==> src/rtl/pipe_stage_skid_if.sv <==
// One side of a pipeline-stage handshake: instruction word, PC+4 and packed generic fields.
// A transfer happens on a rising edge where valid and ready are both 1; the master holds its payload stable while valid=1 and ready=0.
interface pipe_stage_skid_if #(
  parameter int DATA_W  = 32,
  parameter int NFIELDS = 3
);
  logic                      valid;
  logic                      ready;
  logic [31:0]               ir;
  logic [31:0]               pc4;
  logic [NFIELDS*DATA_W-1:0] data;

  modport master (output valid, ir, pc4, data, input  ready);
  modport slave  (input  valid, ir, pc4, data, output ready);
endinterface

==> src/rtl/pipe_stage_skid.sv <==
// Elastic MIPS pipeline-stage register: main entry drives the outputs, a skid entry absorbs one
// extra instruction so in_ready can come straight from a flop. Flush inserts a NOP bubble.
module pipe_stage_skid #(
  parameter int          DATA_W    = 32,
  parameter int          NFIELDS   = 3,
  parameter logic [31:0] RESET_PC4 = 32'h3000,
  parameter int          CNT_W     = 16
) (
  input  logic               clk,
  input  logic               reset,
  input  logic               flush,
  pipe_stage_skid_if.slave   in_bus,
  pipe_stage_skid_if.master  out_bus,
  output logic [CNT_W-1:0]   stall_cnt,
  output logic [CNT_W-1:0]   bubble_cnt
);
  localparam int FW = NFIELDS * DATA_W;

  typedef struct packed {
    logic [31:0]   ir;
    logic [31:0]   pc4;
    logic [FW-1:0] data;
  } entry_t;

  logic   main_valid, main_valid_n;
  entry_t main_q, main_n;
  logic   skid_valid, skid_valid_n;
  entry_t skid_q, skid_n;
  logic   in_ready_q;
  logic   in_fire, out_fire;
  entry_t in_ent;

  assign in_fire  = in_bus.valid & in_ready_q;
  assign out_fire = main_valid & out_bus.ready;
  assign in_ent   = '{ir: in_bus.ir, pc4: in_bus.pc4, data: in_bus.data};

  always_comb begin
    main_valid_n = main_valid;
    main_n       = main_q;
    skid_valid_n = skid_valid;
    skid_n       = skid_q;
    if (flush) begin
      main_valid_n = 1'b0;
      main_n.ir    = '0;
      main_n.pc4   = '0;
      skid_valid_n = 1'b0;
    end else if (!main_valid) begin
      if (in_fire) begin
        main_valid_n = 1'b1;
        main_n       = in_ent;
      end
    end else if (out_fire) begin
      // The skid holds the older instruction, so it always refills main before new input.
      if (skid_valid) begin
        main_n       = skid_q;
        skid_valid_n = 1'b0;
      end else if (in_fire) begin
        main_n = in_ent;
      end else begin
        main_valid_n = 1'b0;
        main_n.ir    = '0;
        main_n.pc4   = '0;
      end
    end else if (in_fire) begin
      skid_valid_n = 1'b1;
      skid_n       = in_ent;
    end
  end

  always_ff @(posedge clk) begin
    if (reset) begin
      main_valid <= 1'b0;
      main_q     <= '{ir: '0, pc4: RESET_PC4, data: '0};
      skid_valid <= 1'b0;
      skid_q     <= '0;
      in_ready_q <= 1'b1;
      stall_cnt  <= '0;
      bubble_cnt <= '0;
    end else begin
      main_valid <= main_valid_n;
      main_q     <= main_n;
      skid_valid <= skid_valid_n;
      skid_q     <= skid_n;
      in_ready_q <= !skid_valid_n;
      if (main_valid && !out_bus.ready && stall_cnt != '1)
        stall_cnt <= stall_cnt + CNT_W'(1);
      if (!main_valid && bubble_cnt != '1)
        bubble_cnt <= bubble_cnt + CNT_W'(1);
    end
  end

  assign in_bus.ready  = in_ready_q;
  assign out_bus.valid = main_valid;
  assign out_bus.ir    = main_q.ir;
  assign out_bus.pc4   = main_q.pc4;
  assign out_bus.data  = main_q.data;
endmodule

==> src/flat_wrapper.sv <==
// flat-port wrapper written by rule: the top's interface ports become plain ports
module pipe_stage_skid_flat 
#(
  parameter int          DATA_W    = 32,
  parameter int          NFIELDS   = 3,
  parameter logic [31:0] RESET_PC4 = 32'h3000,
  parameter int          CNT_W     = 16
)
  (clk, reset, flush, stall_cnt, bubble_cnt, in_bus_valid, in_bus_ir, in_bus_pc4, in_bus_data, in_bus_ready, out_bus_valid, out_bus_ir, out_bus_pc4, out_bus_data, out_bus_ready);
  pipe_stage_skid_if #(.DATA_W(DATA_W), .NFIELDS(NFIELDS)) in_bus_i ();
  pipe_stage_skid_if #(.DATA_W(DATA_W), .NFIELDS(NFIELDS)) out_bus_i ();
  input  logic clk;
  input  logic reset;
  input  logic flush;
  output logic [CNT_W-1:0] stall_cnt;
  output logic [CNT_W-1:0] bubble_cnt;
  input wire logic [$bits(in_bus_i.valid)-1:0] in_bus_valid;
  input wire logic [$bits(in_bus_i.ir)-1:0] in_bus_ir;
  input wire logic [$bits(in_bus_i.pc4)-1:0] in_bus_pc4;
  input wire logic [$bits(in_bus_i.data)-1:0] in_bus_data;
  output wire logic [$bits(in_bus_i.ready)-1:0] in_bus_ready;
  output wire logic [$bits(out_bus_i.valid)-1:0] out_bus_valid;
  output wire logic [$bits(out_bus_i.ir)-1:0] out_bus_ir;
  output wire logic [$bits(out_bus_i.pc4)-1:0] out_bus_pc4;
  output wire logic [$bits(out_bus_i.data)-1:0] out_bus_data;
  input wire logic [$bits(out_bus_i.ready)-1:0] out_bus_ready;
  assign in_bus_i.valid = in_bus_valid;
  assign in_bus_i.ir = in_bus_ir;
  assign in_bus_i.pc4 = in_bus_pc4;
  assign in_bus_i.data = in_bus_data;
  assign in_bus_ready = in_bus_i.ready;
  assign out_bus_valid = out_bus_i.valid;
  assign out_bus_ir = out_bus_i.ir;
  assign out_bus_pc4 = out_bus_i.pc4;
  assign out_bus_data = out_bus_i.data;
  assign out_bus_i.ready = out_bus_ready;
  pipe_stage_skid #(.DATA_W(DATA_W), .NFIELDS(NFIELDS), .RESET_PC4(RESET_PC4), .CNT_W(CNT_W)) u_core (.clk(clk), .reset(reset), .flush(flush), .in_bus(in_bus_i), .out_bus(out_bus_i), .stall_cnt(stall_cnt), .bubble_cnt(bubble_cnt));
endmodule
==> config.mk <==
export PLATFORM = asap7
export DESIGN_NAME = pipe_stage_skid_flat
export DESIGN_NICKNAME = d
export VERILOG_FILES = /design/src/rtl/pipe_stage_skid_if.sv /design/src/rtl/pipe_stage_skid.sv /design/src/flat_wrapper.sv
export SDC_FILE = /design/constraint.sdc
export NUM_CORES = 1
export LEC_CHECK = 0
export ABC_CLOCK_PERIOD_IN_PS = 240
export BUFFER_PORTS_ARGS = -buffer_cell BUFx2_ASAP7_75t_R
export CAP_MARGIN = 20
export CELL_PAD_IN_SITES_DETAIL_PLACEMENT = 1
export CELL_PAD_IN_SITES_GLOBAL_PLACEMENT = 2
export CORE_ASPECT_RATIO = 0.7
export CORE_MARGIN = 0.75
export CORE_UTILIZATION = 36
export CORNER = BC
export CTS_CLUSTER_DIAMETER = 25
export DETAILED_ROUTE_END_ITERATION = 10
export GPL_ROUTABILITY_DRIVEN = 1
export GPL_TIMING_DRIVEN = 0
export PLACE_DENSITY_LB_ADDON = 0.25
export SLEW_MARGIN = 0
export SYNTH_ARGS = -nofsm -noshare
export SYNTH_HDL_FRONTEND = slang
export SYNTH_SLANG_ARGS = --single-unit
==> constraint.sdc <==
# times in ps, capacitances in fF
create_clock -name clk -period 240 [get_ports clk]
set_clock_uncertainty 5 [all_clocks]
set_input_delay 12 -clock clk [delete_from_list [all_inputs] [get_ports clk]]
set_output_delay 12 -clock clk [all_outputs]
set_load 0.5 [all_outputs]
# Word-level counts from Yosys, hierarchy flattened
# Cells that the tools add are included.
# Widths: inputs -> output; s select.
word_totals:
  inputBits: 165
  wordCells: 51
  output_inout_bits: 194
  ff_bits: 355
op_classes:
  bitwise: 4
  n_eq_ne: 4
  muxes: 15
  reduce_logical: 14
  n_addsub: 2
op_table:
  columns: ["op", "n"]
  rows:
  - ["$mux 160", 4]
  - ["$mux 96", 1]
  - ["$mux 64", 1]
  - ["$add 16x1->16 const B", 2]
  - ["$ne 16x16->1 const B", 2]
  - ["$mux 14", 1]
  - ["$mux 1", 8]
  - ["$reduce_and 4->1", 2]
  - ["$reduce_and 2->1", 2]
  - ["$reduce_bool 2->1", 2]
  - ["$logic_and 1x1->1", 3]
  - ["$logic_not 1->1", 3]
  - ["$ne 3x3->1 const B", 1]
  - ["$reduce_bool 3->1", 1]
  - ["$and 1x1->1", 2]
  - ["$ne 2x2->1 const B", 1]
  - ["$not 1->1", 2]
  - ["$reduce_or 2->1", 1]

# Depth between registers and ports, before layout
# Gate-level depths: netlist (run 1).
logic_depth:
  word_depth: 6
  mapped_depth: 8
  depth_no_buf: 4

# Worst setup path before layout (run 1)
# No wires, ideal clock.
synth_path:
  path_type: "register -> register"
  start: "register u_core.main_valid, in the netlist u_core.out_bus.valid"
  end: "register u_core.skid_q[56] (netlist bit)"
  n_path_buf: 4
  arrival_time_ps: 193.1
  synth_period_minus_slack_ps: 213.3
  slack_ps: 26.7
  t_required_ps: 219.8
  setup_time_ps: 15.2
  path_stages_with_launch: 9
  path_cell_list: "DFFHQNx1 OR2x2 BUFx2 OR4x1 BUFx2 BUFx3 BUFx3 NAND2x1 OA211x2"
synth_via:
  elab_chain_cells: 3
synth_lines:
  columns: ["element", "line_no", "rtl"]
  rows:
  - ["start: declaration", "pipe_stage_skid.sv:25", "logic main_valid, main_valid_n;"]
  - ["start signal: assignment", "pipe_stage_skid.sv:80", "main_valid <= main_valid_n;"]
  - ["$and 1x1->1", "pipe_stage_skid.sv:34", "assign out_fire = main_valid & out_bus.ready;"]
  - ["$not 1->1 (no source line)", null, null]
  - ["$reduce_and 4->1 (no source line) (*)", null, null]
  - ["end signal: assignment", "pipe_stage_skid.sv:83", "skid_q <= skid_n;"]
  - ["end: declaration", "pipe_stage_skid.sv:28", "entry_t skid_q, skid_n;"]
# Mark *: on every way between the ends. The rest lies on a longest branch, timed or not.
# A chain may end at the register's enable or synchronous reset.

# Worst setup path in the final report (run 1)
layout_path:
  start: "register u_core.skid_valid"
  end: "register u_core.main_q, in the netlist u_core.out_bus.data[55]"
layout_via:
  elab_chain_cells: 3
  word_cells_on_any_way: 5
  cone_classes: "3 x mux; 2 x reduce/logical"
layout_lines:
  columns: ["element", "line_no", "rtl"]
  rows:
  - ["start: declaration", "pipe_stage_skid.sv:27", "logic skid_valid, skid_valid_n;"]
  - ["start signal: assignment", "pipe_stage_skid.sv:82", "skid_valid <= skid_valid_n;"]
  - ["$mux 160", "pipe_stage_skid.sv:54", "if (skid_valid) begin"]
  - ["$mux 160", "pipe_stage_skid.sv:52", "end else if (out_fire) begin"]
  - ["$mux 160", "pipe_stage_skid.sv:47", "end else if (!main_valid) begin"]
  - ["end signal: assignment", "pipe_stage_skid.sv:73", "main_q <= '{ir: '0, pc4: RESET_PC4, data: '0};"]
  - ["end signal: assignment", "pipe_stage_skid.sv:81", "main_q <= main_n;"]
  - ["end: declaration", "pipe_stage_skid.sv:26", "entry_t main_q, main_n;"]
# Parallel ways exist; a longest one is shown, timed or not. The select of a mux whose other input is x is not followed.

==> results of run 1 <==
[sequential cells by signal, indices dropped and copies added, names as in the netlist]
name                  count
u_core.skid_valid         1
u_core.bubble_cnt        16
u_core.out_bus.data      96
u_core.stall_cnt         16
u_core.skid_q           160
u_core.out_bus.ir        32
u_core.out_bus.pc4       32
u_core.in_bus.ready       1
u_core.out_bus.valid      1
[cells in the final DEF (no fill, tap or decap), types with 2 or more instances in the layout]
master    instances
OR4x1            16
AOI21x1          10
DFFHQNx1        355
NAND3x1           2
OA211x2         258
NOR3x1            7
INVx1           198
AND3x1           16
BUFx2          1183
AO21x1           22
OR5x1           106
INVx5             3
OA33x2           62
OR3x1            10
NAND2x1         166
AO221x1           2
NOR2x1          173
OAI21x1          66
AND5x1            7
AND4x1            2
INVx3             2
BUFx4f           12
BUFx3            24
BUFx6f           14
BUFx16f          18
BUFx12            2
OA21x2           70
AND2x2          100
BUFx24            2
BUFx8             3
OR2x2             7
[worst register-to-register path: cells and delay by family (launching register included)]
family / cells / stage delay (ps)
flip-flops: 1 / 38
buffers and inverters: 4 / 89
AO/OA/AOI/OAI: 1 / 28
AND/OR/NAND/NOR: 3 / 70
[worst min path at each step]
stage / slack [ps] / endpoint / from
2_1_floorplan: 18 / u_core.skid_q[0] / in_bus_data[0]
6_report: 3 / u_core.skid_q[30] / in_bus_data[30]
4_1_cts: -25 / u_core.skid_q[57] / in_bus_data[57]
3_5_place_dp: 31 / u_core.skid_q[14] / in_bus_data[14]
3_3_place_gp: 31 / u_core.skid_q[69] / in_bus_data[69]
5_1_grt: -0.3 / u_core.skid_q[32] / in_bus_data[32]
[cell usage after synthesis (2+ instances only)]
cell	instances	area share, %
AND2x2	100	3.6
AND3x1	16	0.58
AND4x1	2	0.084
AND5x1	7	0.34
AO21x1	22	0.79
AO221x1	2	0.12
AOI21x1	10	0.48
BUFx2	162	4.9
BUFx3	24	0.86
BUFx4f	5	0.24
BUFx6f	2	0.12
DFFHQNx1	355	43
INVx1	199	3.6
NAND2x1	166	6.0
NAND3x1	2	0.13
NOR2x1	174	6.3
NOR3x1	7	0.46
OA211x2	258	12
OA21x2	70	2.9
OA33x2	62	3.7
OAI21x1	66	3.2
OR2x2	7	0.25
OR3x1	10	0.36
OR4x1	16	0.67
OR5x1	106	5.1
[cell families (layout without fill, tap and decap cells)]
family / Yosys count / in the layout / share of synthesized area, %
and+or+nand+nor: 614 / 614 / 23.89
buffers and inverters: 392 / 1465 / 9.653
AOI/OAI and AO/OA: 494 / 494 / 23.91
DFF: 355 / 355 / 42.54
[stage by stage]
| step | total power [mW] | cell area [um^2] |
|---|---|---|
| after floorplan | 2.831 | 243.3 |
| after global placement | 3.044 | 275.1 |
| after detailed placement | 3.051 | 275.1 |
| after CTS | 5.022 | 320.7 |
| after global routing | 5.197 | 335.0 |
| final | 5.081 | 335.0 |
[power groups by stage]
| stage | registers (mW) | logic (mW) | clock network (mW) |
|---|---|---|---|
| after floorplan | 2.43 | 0.401 | 0 |
| after global placement | 2.43 | 0.612 | 0 |
| after detailed placement | 2.43 | 0.618 | 0 |
| after CTS | 2.36 | 0.797 | 1.87 |
| after global routing | 2.36 | 0.913 | 1.93 |
| final | 2.36 | 0.876 | 1.85 |
[final cells by class]
type                       count  area [um^2]
multi-input combinational   1108        116.4
fill                        4782        335.7
clock inverter                 8        1.108
buffer                       191        15.54
tap                          201        5.861
sequential                   355        103.5
clock buffer                  28        7.990
inverter                     199        8.719
timing repair buffer        1039        75.89
[metal layers]
layer / track usage (%) / share of wire [%] / vias up
M1: - / - / 8661
M6: 0 / 0 / 0
M7: 0 / 0 / -
M2: 29.83 / 41 / 12770
M5: 2.539 / 3.6 / 2
M4: 2.727 / 7.5 / 301
M3: 24.27 / 47 / 1381
[what timing repair did]
| item | in CTS | in global routing |
|---|---|---|
| gates resized for setup | 19 | 18 |
| endpoints found under the hold margin | 337 | 94 |
| setup endpoints to repair | 151 | 232 |
| gates cloned | 0 | 1 |
| pin swaps | 1 | 0 |
| hold buffers | 491 | 182 |
| setup buffers | 1 | 8 |
==> reports/results.ini, run 1 <==
[sta]
hold_slack_ps=2.829
slew_viol_final=0
setup_ws_ps=6.978
rsz0062_at_grt=no
worstMarginPinSlew_ps=54.93
hold_violations=0
setup_violations=0
min_period_ps=233.0
fmax_mhz=4291
period_share_pct=97.09
tns_ps=0
relSlewSlack_pct=82.84

[routing]
vias=23115
postRouteAntennaNets=0
wl_mm=8.361
drt-pass1-iter-count=4
m3_length_mm=3.962
wl_m4_um=631
vias_per_cell=7.387
post-route-drc-count=0
wl_per_cell_um=2.672
drt-initial-drc-count=479
drt-m2-wl_mm=3.469

[setup_path]
timing.rr.start=u_core.skid_valid
cpPeakStageDelay_ps=38
critPathMostFrequentCell=BUFx3
slowest_stage=DFFHQNx1
path_class=reg -> reg
ff2ff_path_depth=8
r2r_slack_ps=7
crit_fanout=10
critPathLaunch=u_core.skid_valid
cp.depth=8
critPathBufInv=4
cp_top_family=buffers and inverters
start_kind=flip-flop
crit_chain=BUFx6f -> OR2x2 -> BUFx3 -> BUFx3 -> BUFx2 -> AND2x2 -> OR5x1 -> OA211x2
r2r-end=u_core.out_bus.data[55]
cp_data_required_time_ps=301
end_kind=flip-flop
endpoint=u_core.out_bus.data[55]
arrival_ps=294

[place]
hpwl_mm=5.539
place_ws_ps=-30.52
dpl.cell_count=2412
io_buffers=356
finalWeightedCongestion=0.5619

[grt]
grt.overflow.total=0
grt_max_degree=27
grt_pass1_vias=21156
grt_usage_pct=12.21
grt_pass1_wl_mm=11.80

[cells_and_area]
num_antenna_cells=0
utilization_pct=49.95
layout-drive-gt1-share_pct=60.38
finalNetCount=3079
syn_to_final_growth_pct=37.68
fin_cells=3129

[pwr]
ir_drop_v=0.006635
p_sw_share_pct=25.28
clkPwrFrac_pct=36.4
p_switching_mw=1.285
p_per_area_nw_per_um2=15170
p_leak_nw=207.7
seq_power_share_pct=46.4
power_frac_comb_pct=17.3
p_int_mw=3.796

[yosys]
synth_seq_cells=355
synth.net_count=2020
ys_types=30
async_flop_share_pct=0
syn_inst=1855
ys_warn_count=1
avgSynthCellArea_um2=0.1312
synth_flop_cell=DFFHQNx1
ys_seq_area_share_pct=42.54
syn-cell-area_um2=243.3

[floorplanning]
coreArea_um2=670.7
io-pin-count=359
die_w_um=32.57
fp.dieH_um=23.25
start_util_pct=36.28
rows=80
dieArea_um2=757.4

[cts]
htreeDepth=1
clockBufferDepth=3
root_buffer=BUFx8
cts_tree=built
numCtsBuffers=20
clkTransAtPathRegs_ps=19
clock-sinks=355
clk_latency_ps=71

[run_status]
outcome=complete, no violations

[job]
cap_viol_max_count=0

[min_path]
min_path_type=in -> reg
min_delay_path_depth=6

Note: power is estimated with default switching activity, not from simulation.
==> run 2, diff against run 1 <==
--- a/config.mk
+++ b/config.mk
@@ -5,14 +5,14 @@
 export SDC_FILE = /design/constraint.sdc
 export NUM_CORES = 1
 export LEC_CHECK = 0
-export ABC_CLOCK_PERIOD_IN_PS = 240
+export ABC_CLOCK_PERIOD_IN_PS = 210
 export BUFFER_PORTS_ARGS = -buffer_cell BUFx2_ASAP7_75t_R
-export CAP_MARGIN = 20
+export CAP_MARGIN = 25
 export CELL_PAD_IN_SITES_DETAIL_PLACEMENT = 1
 export CELL_PAD_IN_SITES_GLOBAL_PLACEMENT = 2
 export CORE_ASPECT_RATIO = 0.7
 export CORE_MARGIN = 0.75
-export CORE_UTILIZATION = 36
+export CORE_UTILIZATION = 33
 export CORNER = BC
 export CTS_CLUSTER_DIAMETER = 25
 export DETAILED_ROUTE_END_ITERATION = 10
==> constraint.sdc (replaced) <==
# times in ps, capacitances in fF
create_clock -name clk -period 210 [get_ports clk]
set_clock_uncertainty 5 [all_clocks]
set_input_delay 10.5 -clock clk [delete_from_list [all_inputs] [get_ports clk]]
set_output_delay 10.5 -clock clk [all_outputs]
set_load 0.5 [all_outputs]
==> run 2 against run 1 <==
  * The flow now finishes with violations (setup timing)
  * Via count rose by 2.8%
  * Register-to-register slack got worse by 22 ps
  * Hold slack got worse by 1.5 ps
  * Sequential cell count did not move
  * Sequential share of layout area fell by 2.7 points
  * Worst setup slack got worse by 22 ps
  * First-iteration DRC count rose by 2.3%
  * Wire length rose by 5.9%
  * Maximum frequency rose by 3.3%
==> reports/results.ini, run 2 (synthesis gave the netlist of run 1 again) <==
[cells_and_area]
largest_reg_flops=160
multi_input_area_um2=125.4
fin_cells=3246
syn_to_final_growth_pct=51.15
utilization_pct=50.65
final_common_cell=BUFx2
num_antenna_cells=0
finalNetCount=3192
fill_cells=4973
seq_area_um2=103.6
largest-register=u_core.skid_q
final_cell_mix=1169 x BUFx2, 350 x DFFHQNx1, 258 x OA211x2
layout-drive-gt1-share_pct=66.66

[grt]
grt_max_degree=25
grt_pass1_wl_mm=12.07
grt_pass1_vias=21269
grt_usage_pct=11.56
grt.overflow.total=0

[setup_path]
path_class=reg -> reg
r2r_slack_ps=-15
arrival_ps=279
cp_data_required_time_ps=264
crit_fanout=6
timing.rr.start=u_core.out_bus.valid
end_kind=flip-flop
start_kind=flip-flop
critPathLaunch=u_core.out_bus.valid

[job]
cap_viol_max_count=0

[routing]
vias_per_cell=7.319
postRouteAntennaNets=0
drt-pass1-iter-count=4
post-route-drc-count=0
vias=23756
m3_length_mm=4.084
drt-m2-wl_mm=3.778
wl_per_cell_um=2.729
wl_mm=8.857
drt-initial-drc-count=490
wl_m4_um=652

[place]
finalWeightedCongestion=0.5613
io_buffers=356
place_ws_ps=-58.45
dpl.cell_count=2419
hpwl_mm=5.661

[floorplanning]
fp.dieH_um=24.22
dieArea_um2=822.4
start_util_pct=33.51
io-pin-count=359
rows=83
die_w_um=33.96
coreArea_um2=726.1

[sta]
hold_violations=0
min_period_ps=225.5
relSlewSlack_pct=81.97
setup_ws_ps=-15.50
slew_viol_final=0
setup_violations=266
fmax_mhz=4435
worstMarginPinSlew_ps=57.69
rsz0062_at_grt=yes
tns_ps=-1747
period_share_pct=107.4

[cts]
clock-sinks=355
htreeDepth=1
clkTransAtPathRegs_ps=19
clockBufferDepth=3
cts_tree=built
root_buffer=BUFx8
numCtsBuffers=20
clk_latency_ps=73

[pwr]
p_leak_nw=258.4
finalPower_mw=5.817
p_per_area_nw_per_um2=15820
ir_drop_v=0.009637

[min_path]
min_path_type=in -> reg
worstHoldStart=in_bus_data[63]

[run_status]
violations=setup timing
outcome=finished with violations

[run 2: cell count changes in the layout (fill, tap and decap cells not counted), sizes merged]
cell  delta
BUF    +114
INV      -4
[run 2: path summary, 6_finish.rpt]
check,endpoint,cells past startpoint
setup / recovery,u_core.out_bus.ir[30],8
hold / removal,u_core.skid_q[63],6
setup reg to reg,u_core.out_bus.ir[30],8
hold reg to reg,u_core.stall_cnt[15],1
[run 2: layout make-up]
class / instances / share of cell area (%)
clock inverter: 4 / 0.1625
inverter: 199 / 2.371
timing repair buffer: 1157 / 25.19
tap: 208 / 1.649
sequential: 355 / 28.17
clock buffer: 29 / 2.093
multi-input combinational: 1108 / 34.08
buffer: 186 / 6.287
[run 2: report_power, final]
group | leakage, nW | internal (mW) | switching [mW]
logic | 192 | 0.665 | 0.453
clock network | 7.94 | 1.04 | 0.958
registers | 58.3 | 2.66 | 0.0453
[run 2: critical path: stages, from the launching register on]
cell and delay [ps]:
DFFHQNx1 47, OR2x6 25, OA21x2 20, BUFx6f 17
BUFx12f 14, BUFx12f 15, BUFx12f 20, OA33x2 26
NOR2x1 8
[run 2: routing by layer]
metal | global-route usage, % | up-vias | share of wire, %
M5 | 2.338 | 2 | 3.9
M4 | 2.259 | 312 | 7.4
M7 | 0 | - | 0
M6 | 0 | 0 | 0
M3 | 22.26 | 1369 | 46
M1 | - | 8883 | -
M2 | 29.45 | 13190 | 43
[run 2: repair_timing]
item / in CTS / in global routing
pin swaps: 95 / 70
hold endpoints to repair: 339 / 95
hold buffers: 500 / 212
endpoints found under the setup margin: 328 / 284
gates resized for setup: 279 / 207
cloned: 23 / 24
setup buffers: 24 / 19
[run 2: stage by stage]
stage / hold WS (ps) / instance area (um^2)
after floorplan: 16.58 / 244.4
after global placement: 29.18 / 276.5
after detailed placement: 29.30 / 276.5
after CTS: -29.42 / 338.8
after global routing: -0.3024 / 367.8
final: 1.334 / 367.8
